File: src/rtl/fft_stream_pkg.sv
// Purpose: shared types, default sizes and helpers for the FFT result-stream sink.
// Latency: n/a (declarations only).
// Backpressure: n/a.
// Contents: fft_state_t framing FSM states, DEF_FFT_LEN/DEF_BIT_NUM defaults, clog2().
package fft_stream_pkg;

  typedef enum logic [1:0] {
    IDLE   = 2'd0,
    RECV   = 2'd1,
    RESYNC = 2'd2
  } fft_state_t;

  localparam int DEF_FFT_LEN = 512;
  localparam int DEF_BIT_NUM = 24;

  // Ceiling log2, usable in parameter/port-width expressions.
  function automatic int clog2(input int unsigned value);
    int r;
    r = 0;
    for (int k = 0; k < 32; k++) begin
      if ((32'd1 << k) < value) r = k + 1;
    end
    return r;
  endfunction

endpackage

File: src/rtl/axis_skid2.sv
// Purpose: 2-entry skid buffer with registered ready, generic payload width.
// Latency: 1 cycle from push to pop_vld_o when empty; 1 beat/cycle sustained.
// Backpressure: push_rdy_o registered, high iff fewer than 2 entries held after this cycle.
// Ports: clk/rst (async active-high); push_i/push_dat_i/push_rdy_o upstream side;
//        pop_vld_o/pop_dat_o/pop_rdy_i downstream side.
module axis_skid2 #(
  parameter int W = 8
) (
  input  logic         clk,
  input  logic         rst,
  input  logic         push_i,
  input  logic [W-1:0] push_dat_i,
  output logic         push_rdy_o,
  output logic         pop_vld_o,
  output logic [W-1:0] pop_dat_o,
  input  logic         pop_rdy_i
);

  logic [W-1:0] mem_q [2];
  logic         wr_ptr_q;
  logic         rd_ptr_q;
  logic [1:0]   cnt_q;
  logic [1:0]   cnt_d;
  logic         rdy_q;
  logic         push;
  logic         pop;

  // Push is gated by our own ready so a careless caller cannot overfill.
  assign push = push_i & rdy_q;
  assign pop  = pop_vld_o & pop_rdy_i;

  assign cnt_d = cnt_q + 2'(push) - 2'(pop);

  assign push_rdy_o = rdy_q;
  assign pop_vld_o  = (cnt_q != 2'd0);
  assign pop_dat_o  = mem_q[rd_ptr_q];

  always_ff @(posedge clk or posedge rst) begin
    if (rst) begin
      for (int k = 0; k < 2; k++) mem_q[k] <= '0;
      wr_ptr_q <= 1'b0;
      rd_ptr_q <= 1'b0;
      cnt_q    <= 2'd0;
      rdy_q    <= 1'b0;
    end else begin
      if (push) begin
        mem_q[wr_ptr_q] <= push_dat_i;
        wr_ptr_q        <= ~wr_ptr_q;
      end
      if (pop) rd_ptr_q <= ~rd_ptr_q;
      cnt_q <= cnt_d;
      rdy_q <= (cnt_d < 2'd2);
    end
  end

endmodule

File: src/rtl/fft_frame_sink.sv
// Purpose: AXI-Stream sink for FFT results: frame alignment check, I/Q split, drop-until-resync.
// Latency: 1 cycle from accepted beat to DATA_OUT_VALID when the skid buffer is empty.
// Backpressure: s_axis_tready registered from a 2-entry skid buffer driven by data_out_ready.
// Ports: SYS_CLK/SYS_RST; s_axis_* input stream; I/Q_DATA_OUT, DATA_OUT_VALID, data_out_ready,
//        out_first/out_last/out_index sideband; frame_cnt, err_*_cnt, err_pulse debug outputs.
module fft_frame_sink
  import fft_stream_pkg::*;
#(
  parameter  int BIT_NUM = DEF_BIT_NUM,
  parameter  int FFT_LEN = DEF_FFT_LEN,
  localparam int IDX_W   = clog2(FFT_LEN)
) (
  input  logic                      SYS_CLK,
  input  logic                      SYS_RST,
  input  logic [2*BIT_NUM-1:0]      s_axis_tdata,
  input  logic                      s_axis_tvalid,
  input  logic                      s_axis_tlast,
  output logic                      s_axis_tready,
  output logic signed [BIT_NUM-1:0] I_DATA_OUT,
  output logic signed [BIT_NUM-1:0] Q_DATA_OUT,
  output logic                      DATA_OUT_VALID,
  input  logic                      data_out_ready,
  output logic                      out_first,
  output logic                      out_last,
  output logic [IDX_W-1:0]          out_index,
  output logic [15:0]               frame_cnt,
  output logic [15:0]               err_early_cnt,
  output logic [15:0]               err_missing_cnt,
  output logic                      err_pulse
);

  localparam int                PW       = 2 + IDX_W + 2*BIT_NUM;
  localparam logic [IDX_W-1:0] LAST_IDX = IDX_W'(FFT_LEN - 1);

  fft_state_t       state_q, state_d;
  logic [IDX_W-1:0] idx_q, idx_d;
  logic [15:0]      frame_cnt_q, err_early_cnt_q, err_missing_cnt_q;
  logic             err_pulse_q;

  logic             accept;
  logic             fwd;
  logic             tag_first, tag_last;
  logic             ev_good, ev_early, ev_missing;
  logic [PW-1:0]    push_dat;
  logic [PW-1:0]    pop_dat;

  assign accept = s_axis_tvalid & s_axis_tready;
  // Beats seen while resynchronising are consumed but never written to the buffer.
  assign fwd    = accept & (state_q != RESYNC);

  always_comb begin
    state_d    = state_q;
    idx_d      = idx_q;
    tag_first  = 1'b0;
    tag_last   = 1'b0;
    ev_good    = 1'b0;
    ev_early   = 1'b0;
    ev_missing = 1'b0;
    case (state_q)
      // IDLE and RECV share one path: idx_q is always 0 in IDLE, so an IDLE
      // beat with tlast lands in the early-end branch (or good end if FFT_LEN==1).
      IDLE, RECV: begin
        if (accept) begin
          tag_first = (state_q == IDLE);
          if (s_axis_tlast) begin
            tag_last = 1'b1;
            ev_good  = (idx_q == LAST_IDX);
            ev_early = (idx_q != LAST_IDX);
            state_d  = IDLE;
            idx_d    = '0;
          end else if (idx_q == LAST_IDX) begin
            tag_last   = 1'b1;
            ev_missing = 1'b1;
            state_d    = RESYNC;
            idx_d      = '0;
          end else begin
            state_d = RECV;
            idx_d   = idx_q + IDX_W'(1);
          end
        end
      end
      RESYNC: begin
        if (accept && s_axis_tlast) state_d = IDLE;
      end
      default: state_d = IDLE;
    endcase
  end

  always_ff @(posedge SYS_CLK or posedge SYS_RST) begin
    if (SYS_RST) begin
      state_q           <= IDLE;
      idx_q             <= '0;
      frame_cnt_q       <= 16'd0;
      err_early_cnt_q   <= 16'd0;
      err_missing_cnt_q <= 16'd0;
      err_pulse_q       <= 1'b0;
    end else begin
      state_q     <= state_d;
      idx_q       <= idx_d;
      err_pulse_q <= ev_early | ev_missing;
      if (ev_good) frame_cnt_q <= frame_cnt_q + 16'd1;
      if (ev_early && err_early_cnt_q != 16'hFFFF)
        err_early_cnt_q <= err_early_cnt_q + 16'd1;
      if (ev_missing && err_missing_cnt_q != 16'hFFFF)
        err_missing_cnt_q <= err_missing_cnt_q + 16'd1;
    end
  end

  // tdata is already {Q, I}, so the payload is a plain concatenation.
  assign push_dat = {tag_first, tag_last, idx_q, s_axis_tdata};

  axis_skid2 #(
    .W (PW)
  ) u_skid (
    .clk        (SYS_CLK),
    .rst        (SYS_RST),
    .push_i     (fwd),
    .push_dat_i (push_dat),
    .push_rdy_o (s_axis_tready),
    .pop_vld_o  (DATA_OUT_VALID),
    .pop_dat_o  (pop_dat),
    .pop_rdy_i  (data_out_ready)
  );

  assign {out_first, out_last, out_index, Q_DATA_OUT, I_DATA_OUT} = pop_dat;

  assign frame_cnt       = frame_cnt_q;
  assign err_early_cnt   = err_early_cnt_q;
  assign err_missing_cnt = err_missing_cnt_q;
  assign err_pulse       = err_pulse_q;

endmodule

File: config.mk
export PLATFORM = ihp-sg13g2
export DESIGN_NAME = fft_frame_sink
export DESIGN_NICKNAME = d
export VERILOG_FILES = /design/src/rtl/fft_stream_pkg.sv /design/src/rtl/axis_skid2.sv /design/src/rtl/fft_frame_sink.sv
export SDC_FILE = /design/constraint.sdc
export NUM_CORES = 1
export LEC_CHECK = 0
export BUFFER_PORTS_ARGS = -buffer_cell sg13g2_buf_4
export CORE_MARGIN = 25
export CORE_UTILIZATION = 50
export DETAILED_ROUTE_END_ITERATION = 12
export MAX_ROUTING_LAYER = Metal4
export PLACE_DENSITY = 0.74
export SLEW_MARGIN = 15
export SYNTH_ARGS = -nofsm -noshare
export SYNTH_HDL_FRONTEND = slang
export SYNTH_SLANG_ARGS = --single-unit
File: constraint.sdc
create_clock -name SYS_CLK -period 3.9 [get_ports SYS_CLK]
set_input_delay 0.39 -clock SYS_CLK [delete_from_list [all_inputs] [get_ports SYS_CLK]]
set_output_delay 0.39 -clock SYS_CLK [all_outputs]
set_load 0.05 [all_outputs]
==> flow_summary.yaml, run 1 <==
worst_setup_path:
  worstPathRequired_ns: 3.51
  end_kind: "output port"
  crit_end: "Q_DATA_OUT[16]"
  crit_path_max_incr_delay_ns: 0.30
  cp-start-kind: "flop"
  reg2reg_slack_ns: 2.01
  r2r_cells: 7
  worstPathArrival_ns: 1.89
  rr_endpoint: "u_skid.mem_q[96]"
  path_max_fanout: 8
  startpoint: "u_skid.rd_ptr_q"
  r2r-start: "u_skid.push_rdy_o"
  critPathMostFrequentCell: "buf_1"
  path_cells: "buf_1 -> buf_1 -> buf_1 -> buf_1 -> mux2_1 -> buf_4"
  critPathKind: "reg2out"
  crit_slowest_cell: "dfrbpq_1"
sta:
  min_period_ns: 2.282
  drv_fanout: 1
  fin_skew_ns: 0.003999
  fmax_mhz: 438.3
  setup_tns_ns: 0
  hold_viol_final: 0
  holdWs_ns: 0.2089
  setup_viol: 0
  fin_crit_sh_pct: 58.50
  maxSlewViolCount: 0
  relSlewSlack_pct: 85.10
  rsz0062_at_grt: "false"
  worst_pin_slew_ns: 0.3736
global_route:
  use_metal2_pct: 17.84
  grt_pass1_vias: 6054
  grt_busiest_layer: "Metal2"
  grt_max_degree: 17
  antenna_found_initial: 0
  grt_use_metal3_pct: 13.10
  grt.total_usage_pct: 10.55
  use_metal4_pct: 0
  grt_pass1_wl_um: 43210
  gr-total-overflow: 0
clocking:
  cts.sinks: 183
  clkLatencyLatePin_ns: 0.37
  cts_resized: 0
  postCtsSetupRepairBufs: 0
  cts_tree: "done"
  ctsHoldBuffers: 0
  cts_buffers: 49
  clkTransAtPathRegs_ns: 0.03
  cts-root-buf: "buf_8"
  h-tree-depth: 5
  clk_path_buf_depth: 3
die:
  ios: 163
  die-width_um: 222.2
  tap_cells: 0
  die_h_um: 222.2
  initial_core_util_pct: 50.87
  dieArea_um2: 49380
  fp.coreArea_um2: 29150
  rows: 45
synth:
  syn-num-nets: 677
  ys_seq_elements: 183
  synth_top_area_share_pct: 60.46
  synth_cell_type_count: 31
  synth.most_common_cell: "dfrbpq_1"
  synth_warnings: 1
  synthFlopType: "dfrbpq_1"
  synth_area_um2: 14830
  yosysSeqAreaShare_pct: 60.46
  synthCells: 624
  yosys-top-cells-area: "dfrbpq_1 60%, mux2_1 21%, xnor2_1 3.5%, nand3_1 1.8%, nand4_1 1.5%"
  yosysTopAreaCell: "dfrbpq_1"
  synth.top_cells.by_count: "183 x dfrbpq_1, 174 x mux2_1, 36 x xnor2_1, 29 x nand3_1, 26 x nand2_1"
  syn_area_per_cell_um2: 23.76
power_and_ir_drop:
  power_frac_seq_pct: 45.6
  combPwrFrac_pct: 31.7
  p_per_area_nw_per_um2: 424.4
  intPower_uw: 5811
  ir_worst_vdd_uv: 5770
  total_leakage_power_uw: 0.8185
  pwr-share-clk_pct: 22.7
  p_sw_uw: 2171
  swShare_pct: 27.20
outcome:
  violations: "max-fanout violations"
  status: "finished, violations left"
drt:
  antenna_left: 0
  drtIter0Drc: 199
  routed_wl_um: 27840
  avgRoutedWirePerCell_um: 32.19
  drc: 0
  via_per_inst: 6.212
  vias: 5373
  firstDrtPassIters: 4
finish:
  final_nets: 911
  final-seq-area_um2: 8965
  drive_gt1_share_pct: 25.20
  area_growth_syn_to_layout_pct: 26.87
  multi_input_area_um2: 5449
  n_fill_cell: 1304
  antenna_cells: 0
  fin_cells: 865
placed_design:
  port_buffers: 162
  gp_congestion: 0.7134
  place_hpwl_um: 21800
  placed_cells: 807
job:
  maxCapViolCount: 0
worst_hold_path:
  hold_class: "in2reg"
## metrics by stage
step | util (%) | area [um^2] | total power [uW] | setup WS [ns]
6_report | 64.54 | 18810 | 7984 | 1.618
5_1_grt | 64.54 | 18810 | 8294 | 1.449
2_1_floorplan | - | 14830 | 5392 | 0.1953
3_3_place_gp | 59.22 | 17260 | 6172 | 1.863
4_1_cts | 64.54 | 18810 | 8050 | 1.574
3_5_place_dp | 59.22 | 17260 | 6219 | 1.753
## cell usage in the layout (no fill, tap or decap), drive strengths merged
cell    count
a21o        2
nand2      26
and3        5
nor4        5
buf       271
nand4      20
o21ai      14
nand2b      6
nand3b      1
inv        20
nor3       11
and4        4
or2         3
nor2       18
xor2       10
dfrbpq    183
and2       10
mux2      174
a22oi       2
nor2b       3
xnor2      36
nand3      29
or3         1
a21oi      11
## logic make-up (layout without fill, tap and decap cells)
| family | Yosys count | in the layout | synth area share [%] |
|---|---|---|---|
| AO/OA/AOI/OAI | 29 | 29 | 1.847 |
| XOR/XNOR | 46 | 46 | 4.503 |
| buffers and inverters | 50 | 291 | 2.802 |
| flip-flops | 183 | 183 | 60.46 |
| multiplexers | 174 | 174 | 21.29 |
| AND/OR/NAND/NOR | 142 | 142 | 9.103 |
## worst max-delay path: cells and delay by family (launching register included)
family	cells	cell delay, ns
mux	1	0.21
buf+inv	5	1.01
flops	1	0.30
## how the worst min path moves through the flow
stage / from / to / slack (ns) / depth (start not counted)
6_report: s_axis_tlast / idx_q[3] / 0.21 / 2
2_1_floorplan: state_q[1] / state_q[0] / 0.25 / 1
5_1_grt: s_axis_tdata[11] / u_skid.mem_q[70] / 0.18 / 2
4_1_cts: s_axis_tdata[11] / u_skid.mem_q[70] / 0.17 / 2
3_3_place_gp: state_q[1] / state_q[0] / 0.26 / 1
3_5_place_dp: state_q[1] / state_q[0] / 0.27 / 1
## state kept, by name, summed over array words and instances (netlist names)
name               flops
err_pulse              1
err_early_cnt         16
frame_cnt             16
u_skid.mem_q         118
err_missing_cnt       16
u_skid.rd_ptr_q        1
u_skid.push_rdy_o      1
idx_q                  9
u_skid.wr_ptr_q        1
state_q                2
u_skid.cnt_q           2
## layout make-up
| type | instances | share of cell area [%] |
|---|---|---|
| repair buffers | 222 | 14.81 |
| clock inverters | 9 | 0.2604 |
| inverters | 11 | 0.3183 |
| clock buffers | 49 | 7.995 |
| flip-flops and latches | 183 | 47.65 |
| multi-input cells | 391 | 28.96 |
## power groups by stage
stage	clock (uW)	sequential (uW)	combinational [uW]
after global routing	1910	3690	2690
after global placement	0	3640	2530
after floorplan	0	3630	1760
after CTS	1830	3650	2580
final	1810	3640	2530
after detailed placement	0	3660	2550
## metal layers
layer,part of all wire (%),wire length (um)
Metal5,0,0
Metal4,0.54,151
Metal3,48,13370
Metal2,51,14320
Note: power is estimated with default switching activity, not from simulation.
==> run 2: changes to the inputs <==
==> constraint.sdc (replaced) <==
create_clock -name SYS_CLK -period 2 [get_ports SYS_CLK]
set_input_delay 0.2 -clock SYS_CLK [delete_from_list [all_inputs] [get_ports SYS_CLK]]
set_output_delay 0.2 -clock SYS_CLK [all_outputs]
set_load 0.05 [all_outputs]
==> flow_summary.yaml, run 2 (synthesis gave the netlist of run 1 again) <==
clocking:
  cts.sinks: 183
  clk_path_buf_depth: 3
  cts_buffers: 49
  clkLatencyLatePin_ns: 0.37
  cts_tree: "done"
  cts-root-buf: "buf_8"
  h-tree-depth: 5
  postCtsSetupRepairBufs: 0
  clkTransAtPathRegs_ns: 0.03
worst_setup_path:
  path_cells: "buf_2 -> buf_1 -> mux2_1 -> buf_4"
  path_max_fanout: 8
  worstPathRequired_ns: 1.80
  crit_family: "buffers and inverters"
  end_kind: "output port"
  path_buf_inv: 3
  worstPathArrival_ns: 1.51
  critPathKind: "reg2out"
  crit_path_max_incr_delay_ns: 0.32
  cp-start-kind: "flop"
  crit_slowest_cell: "dfrbpq_1"
sta:
  final.setup.worst_slack_ns: 0.2850
  drv_fanout: 1
  hold_viol_final: 0
  fmax_mhz: 583.1
  worst_pin_slew_ns: 0.4083
  min_period_ns: 1.715
  setup_viol: 0
  setup_tns_ns: 0
  rsz0062_at_grt: "false"
  fin_skew_ns: 0.004509
  fin_crit_sh_pct: 85.75
  maxSlewViolCount: 0
  relSlewSlack_pct: 83.72
finish:
  multi_input_area_um2: 5449
  fin_area_um2: 19390
  n_fill_cell: 1275
  antenna_cells: 0
  area_growth_syn_to_layout_pct: 30.74
  largest_reg_flops: 118
  regMostFlops: "u_skid.mem_q"
  final_nets: 953
  final-seq-area_um2: 8965
  layout_commonest_cell: "dfrbpq_1"
  drive_gt1_share_pct: 24.81
  final_cell_mix: "183 x dfrbpq_1, 174 x mux2_1, 164 x buf_4"
drt:
  vias: 5544
  firstDrtPassIters: 4
  wl_metal3_um: 13460
  via_per_inst: 6.112
  antenna_left: 0
  drtIter0Drc: 316
  wirelength_metal2_um: 15340
  routed_wl_um: 29110
  avgRoutedWirePerCell_um: 32.09
  drc: 0
  dr_wl_metal4_um: 309
global_route:
  grt_max_degree: 17
  antenna_found_initial: 0
  grt_pass1_wl_um: 44180
  grt.total_usage_pct: 10.83
  gr-total-overflow: 0
  grt_pass1_vias: 6047
outcome:
  violations: "max-fanout violations"
  status: "finished, violations left"
die:
  fp.coreArea_um2: 29150
  rows: 45
  die_h_um: 222.2
  ios: 163
  dieArea_um2: 49380
  initial_core_util_pct: 50.87
  die-width_um: 222.2
  tap_cells: 0
placed_design:
  port_buffers: 162
  dpl_cell_area_um2: 17390
  place_hpwl_um: 22330
  gp_congestion: 0.7081
  preCtsSetupSlack_ns: 0.4332
power_and_ir_drop:
  ir_worst_vdd_uv: 11510
  total_leakage_power_uw: 0.7890
  p_per_area_nw_per_um2: 807.0
job:
  maxCapViolCount: 0
worst_hold_path:
  hold_class: "in2reg"
run 2: cell count changes in the layout (fill, tap and decap cells not counted), sizes merged:
| cell | delta |
|---|---|
| dlygate4sd3 | +27 |
| buf | +15 |
run 2: worst paths after layout:
check	start	end	slack, ns	depth (start not counted)
max	u_skid.rd_ptr_q	I_DATA_OUT[22]	0.29	4
min in group asynchronous	SYS_RST	u_skid.mem_q[16]	0.08	2
max reg2reg	idx_q[3]	frame_cnt[8]	0.39	5
min reg2reg	state_q[1]	state_q[0]	0.28	1
min	s_axis_tdata[3]	u_skid.mem_q[3]	0.03	2
max in group asynchronous	SYS_RST	idx_q[4]	1.24	5
run 2: routing by layer:
metal | track usage, % | part of all wire [%] | vias to the layer above
Metal1 | - | - | 2905
Metal2 | 18.92 | 53 | 2581
Metal3 | 12.96 | 46 | 58
Metal4 | 0 | 1.1 | 0
Metal5 | - | 0 | -
run 2: power by group:
part / switching, uW / internal [uW]
clock: 1130 / 2390
combinational: 2650 / 2380
sequential: 480 / 6620
total: 4260 / 11400
run 2: layout make-up:
| type | count | share of cell area, % |
|---|---|---|
| Timing Repair Buffer | 264 | 17.32 |
| Sequential cell | 183 | 46.24 |
| Clock buffer | 49 | 7.759 |
| Clock inverter | 9 | 0.2527 |
| Inverter | 11 | 0.3182 |
| Multi-Input combinational cell | 391 | 28.10 |
run 2: metrics by stage:
stage / hold WS [ns] / instances / total power (uW) / util [%]
floorplan: 0.2495 / 624 / 10480 / -
global placement: 0.2656 / 822 / 12080 / 59.67
detailed placement: 0.2785 / 822 / 12170 / 59.67
CTS: 0.0003833 / 884 / 15740 / 65.22
global route: 0.0006667 / 907 / 16250 / 66.51
finish: 0.02845 / 907 / 15650 / 66.51
run 2: timing repair:
action                                 in CTS  in global routing
hold buffers                                4                 23
endpoints found under the hold margin       5                 28
gates resized for setup                     0                  0
==> run 3: changes to the inputs <==
--- a/config.mk
+++ b/config.mk
@@ -5,12 +5,12 @@
 export SDC_FILE = /design/constraint.sdc
 export NUM_CORES = 1
 export LEC_CHECK = 0
-export BUFFER_PORTS_ARGS = -buffer_cell sg13g2_buf_4
 export CORE_MARGIN = 25
-export CORE_UTILIZATION = 50
+export CORE_UTILIZATION = 55
 export DETAILED_ROUTE_END_ITERATION = 12
+export DONT_BUFFER_PORTS = 1
 export MAX_ROUTING_LAYER = Metal4
-export PLACE_DENSITY = 0.74
+export PLACE_DENSITY = 0.73
 export SLEW_MARGIN = 15
 export SYNTH_ARGS = -nofsm -noshare
 export SYNTH_HDL_FRONTEND = slang
==> flow_summary.yaml, run 3 (synthesis gave the netlist of run 1 again) <==
outcome:
  status: "finished, violations left"
  violations: "max-fanout violations"
die:
  die-width_um: 214.2
  dieArea_um2: 45880
  fp.coreArea_um2: 26600
  ios: 163
  die_h_um: 214.2
  tap_cells: 0
  rows: 43
  initial_core_util_pct: 55.74
sta:
  min_period_ns: 1.671
  setup_tns_ns: 0
  setup_viol: 0
  fin_crit_sh_pct: 83.57
  final.setup.worst_slack_ns: 0.3286
  holdWs_ns: 0.03215
  maxSlewViolCount: 0
  worst_pin_slew_ns: 0.4093
  fin_skew_ns: 0.004846
  drv_fanout: 1
  fmax_mhz: 598.3
  relSlewSlack_pct: 83.68
  rsz0062_at_grt: "false"
  hold_viol_final: 0
clocking:
  ctsHoldBuffers: 50
  h-tree-depth: 5
  clkTransAtPathRegs_ns: 0.03
  cts_buffers: 49
  cts.sinks: 183
  cts-root-buf: "buf_8"
  clk_path_buf_depth: 3
  cts_tree: "done"
  postCtsSetupRepairBufs: 0
  cts_resized: 0
  clkLatencyLatePin_ns: 0.37
drt:
  routed_wl_um: 27960
  drtIter0Drc: 204
  drc: 0
  avgRoutedWirePerCell_um: 36.03
  via_per_inst: 6.670
  antenna_left: 0
  vias: 5176
  firstDrtPassIters: 4
placed_design:
  port_buffers: 0
  gp_congestion: 0.6772
  place_hpwl_um: 21090
  preCtsSetupSlack_ns: 0.3843
  placed_cells: 668
finish:
  regMostFlops: "u_skid.mem_q"
  final_cell_mix: "183 x dfrbpq_1, 174 x mux2_1, 75 x buf_1"
  layout_commonest_cell: "dfrbpq_1"
  fin_cells: 776
  area_growth_syn_to_layout_pct: 17.75
  antenna_cells: 0
  drive_gt1_share_pct: 8.376
  largest_reg_flops: 118
  final_nets: 822
power_and_ir_drop:
  ir_worst_vdd_uv: 14070
  p_per_area_nw_per_um2: 841.1
  total_leakage_power_uw: 0.7204
  finalPower_uw: 14690
worst_setup_path:
  end_kind: "flop"
  crit_path_max_incr_delay_ns: 0.35
  worstPathArrival_ns: 1.90
  cp-start-kind: "flop"
  path_max_fanout: 8
  crit_slowest_cell: "dfrbpq_1"
  path_buf_inv: 1
  critPathMostFrequentCell: "nand3_1"
  crit_family: "simple AND/OR/NAND/NOR gates"
  path_cells: "nand3_1 -> nor4_1 -> nand3_1 -> buf_1 -> nand4_1 -> xnor2_1"
  critPathKind: "reg2reg"
  worstPathRequired_ns: 2.23
global_route:
  antenna_found_initial: 0
  grt.total_usage_pct: 11.30
  gr-total-overflow: 0
  grt_pass1_vias: 5598
  grt_pass1_wl_um: 42640
  grt_max_degree: 17
job:
  maxCapViolCount: 0
worst_hold_path:
  hold_class: "in2reg"
-- run 3: cell count changes in the layout (fill, tap and decap cells not counted), sizes merged --
cell         before  now
buf             286  132
dlygate4sd3      27   50
-- run 3: final timing paths --
kind | from | end | slack, ns | depth (start not counted)
max in group asynchronous | SYS_RST | err_early_cnt[8] | 1.28 | 4
worst max-delay path | err_missing_cnt[9] | err_missing_cnt[12] | 0.33 | 6
min in group asynchronous | SYS_RST | u_skid.cnt_q[0] | 0.17 | 2
worst min register to register | state_q[1] | state_q[0] | 0.28 | 1
worst min-delay path | data_out_ready | u_skid.cnt_q[0] | 0.03 | 2
worst max register to register | err_missing_cnt[9] | err_missing_cnt[12] | 0.33 | 6
-- run 3: metal layers --
layer / wire, um / global-route usage [%] / vias to the layer above
Metal2: 15520 / 20.59 / 2487
Metal1: - / - / 2643
Metal4: 172 / 0.03857 / 0
Metal5: 0 / - / -
Metal3: 12270 / 12.83 / 46
-- run 3: cell type report --
cell class / count / area, um^2
multi-input cells: 391 / 5449
clock buffers: 49 / 1504
clock inverters: 9 / 48.99
inverters: 11 / 61.69
repair buffers: 133 / 1433
fillers: 1143 / 9143
flip-flops and latches: 183 / 8965
-- run 3: power breakdown --
group / switching [uW] / internal (uW) / total [uW]
registers: 473 / 6620 / 7090
clock network: 1130 / 2380 / 3510
logic: 2520 / 1570 / 4080
-- run 3: metrics by stage --
step / util [%] / cell area (um^2)
6_report: 65.63 / 17460
5_1_grt: 65.63 / 17460
4_1_cts: 65.63 / 17460
3_5_place_dp: 56.73 / 15090
3_3_place_gp: 56.73 / 15090
2_1_floorplan: - / 14830
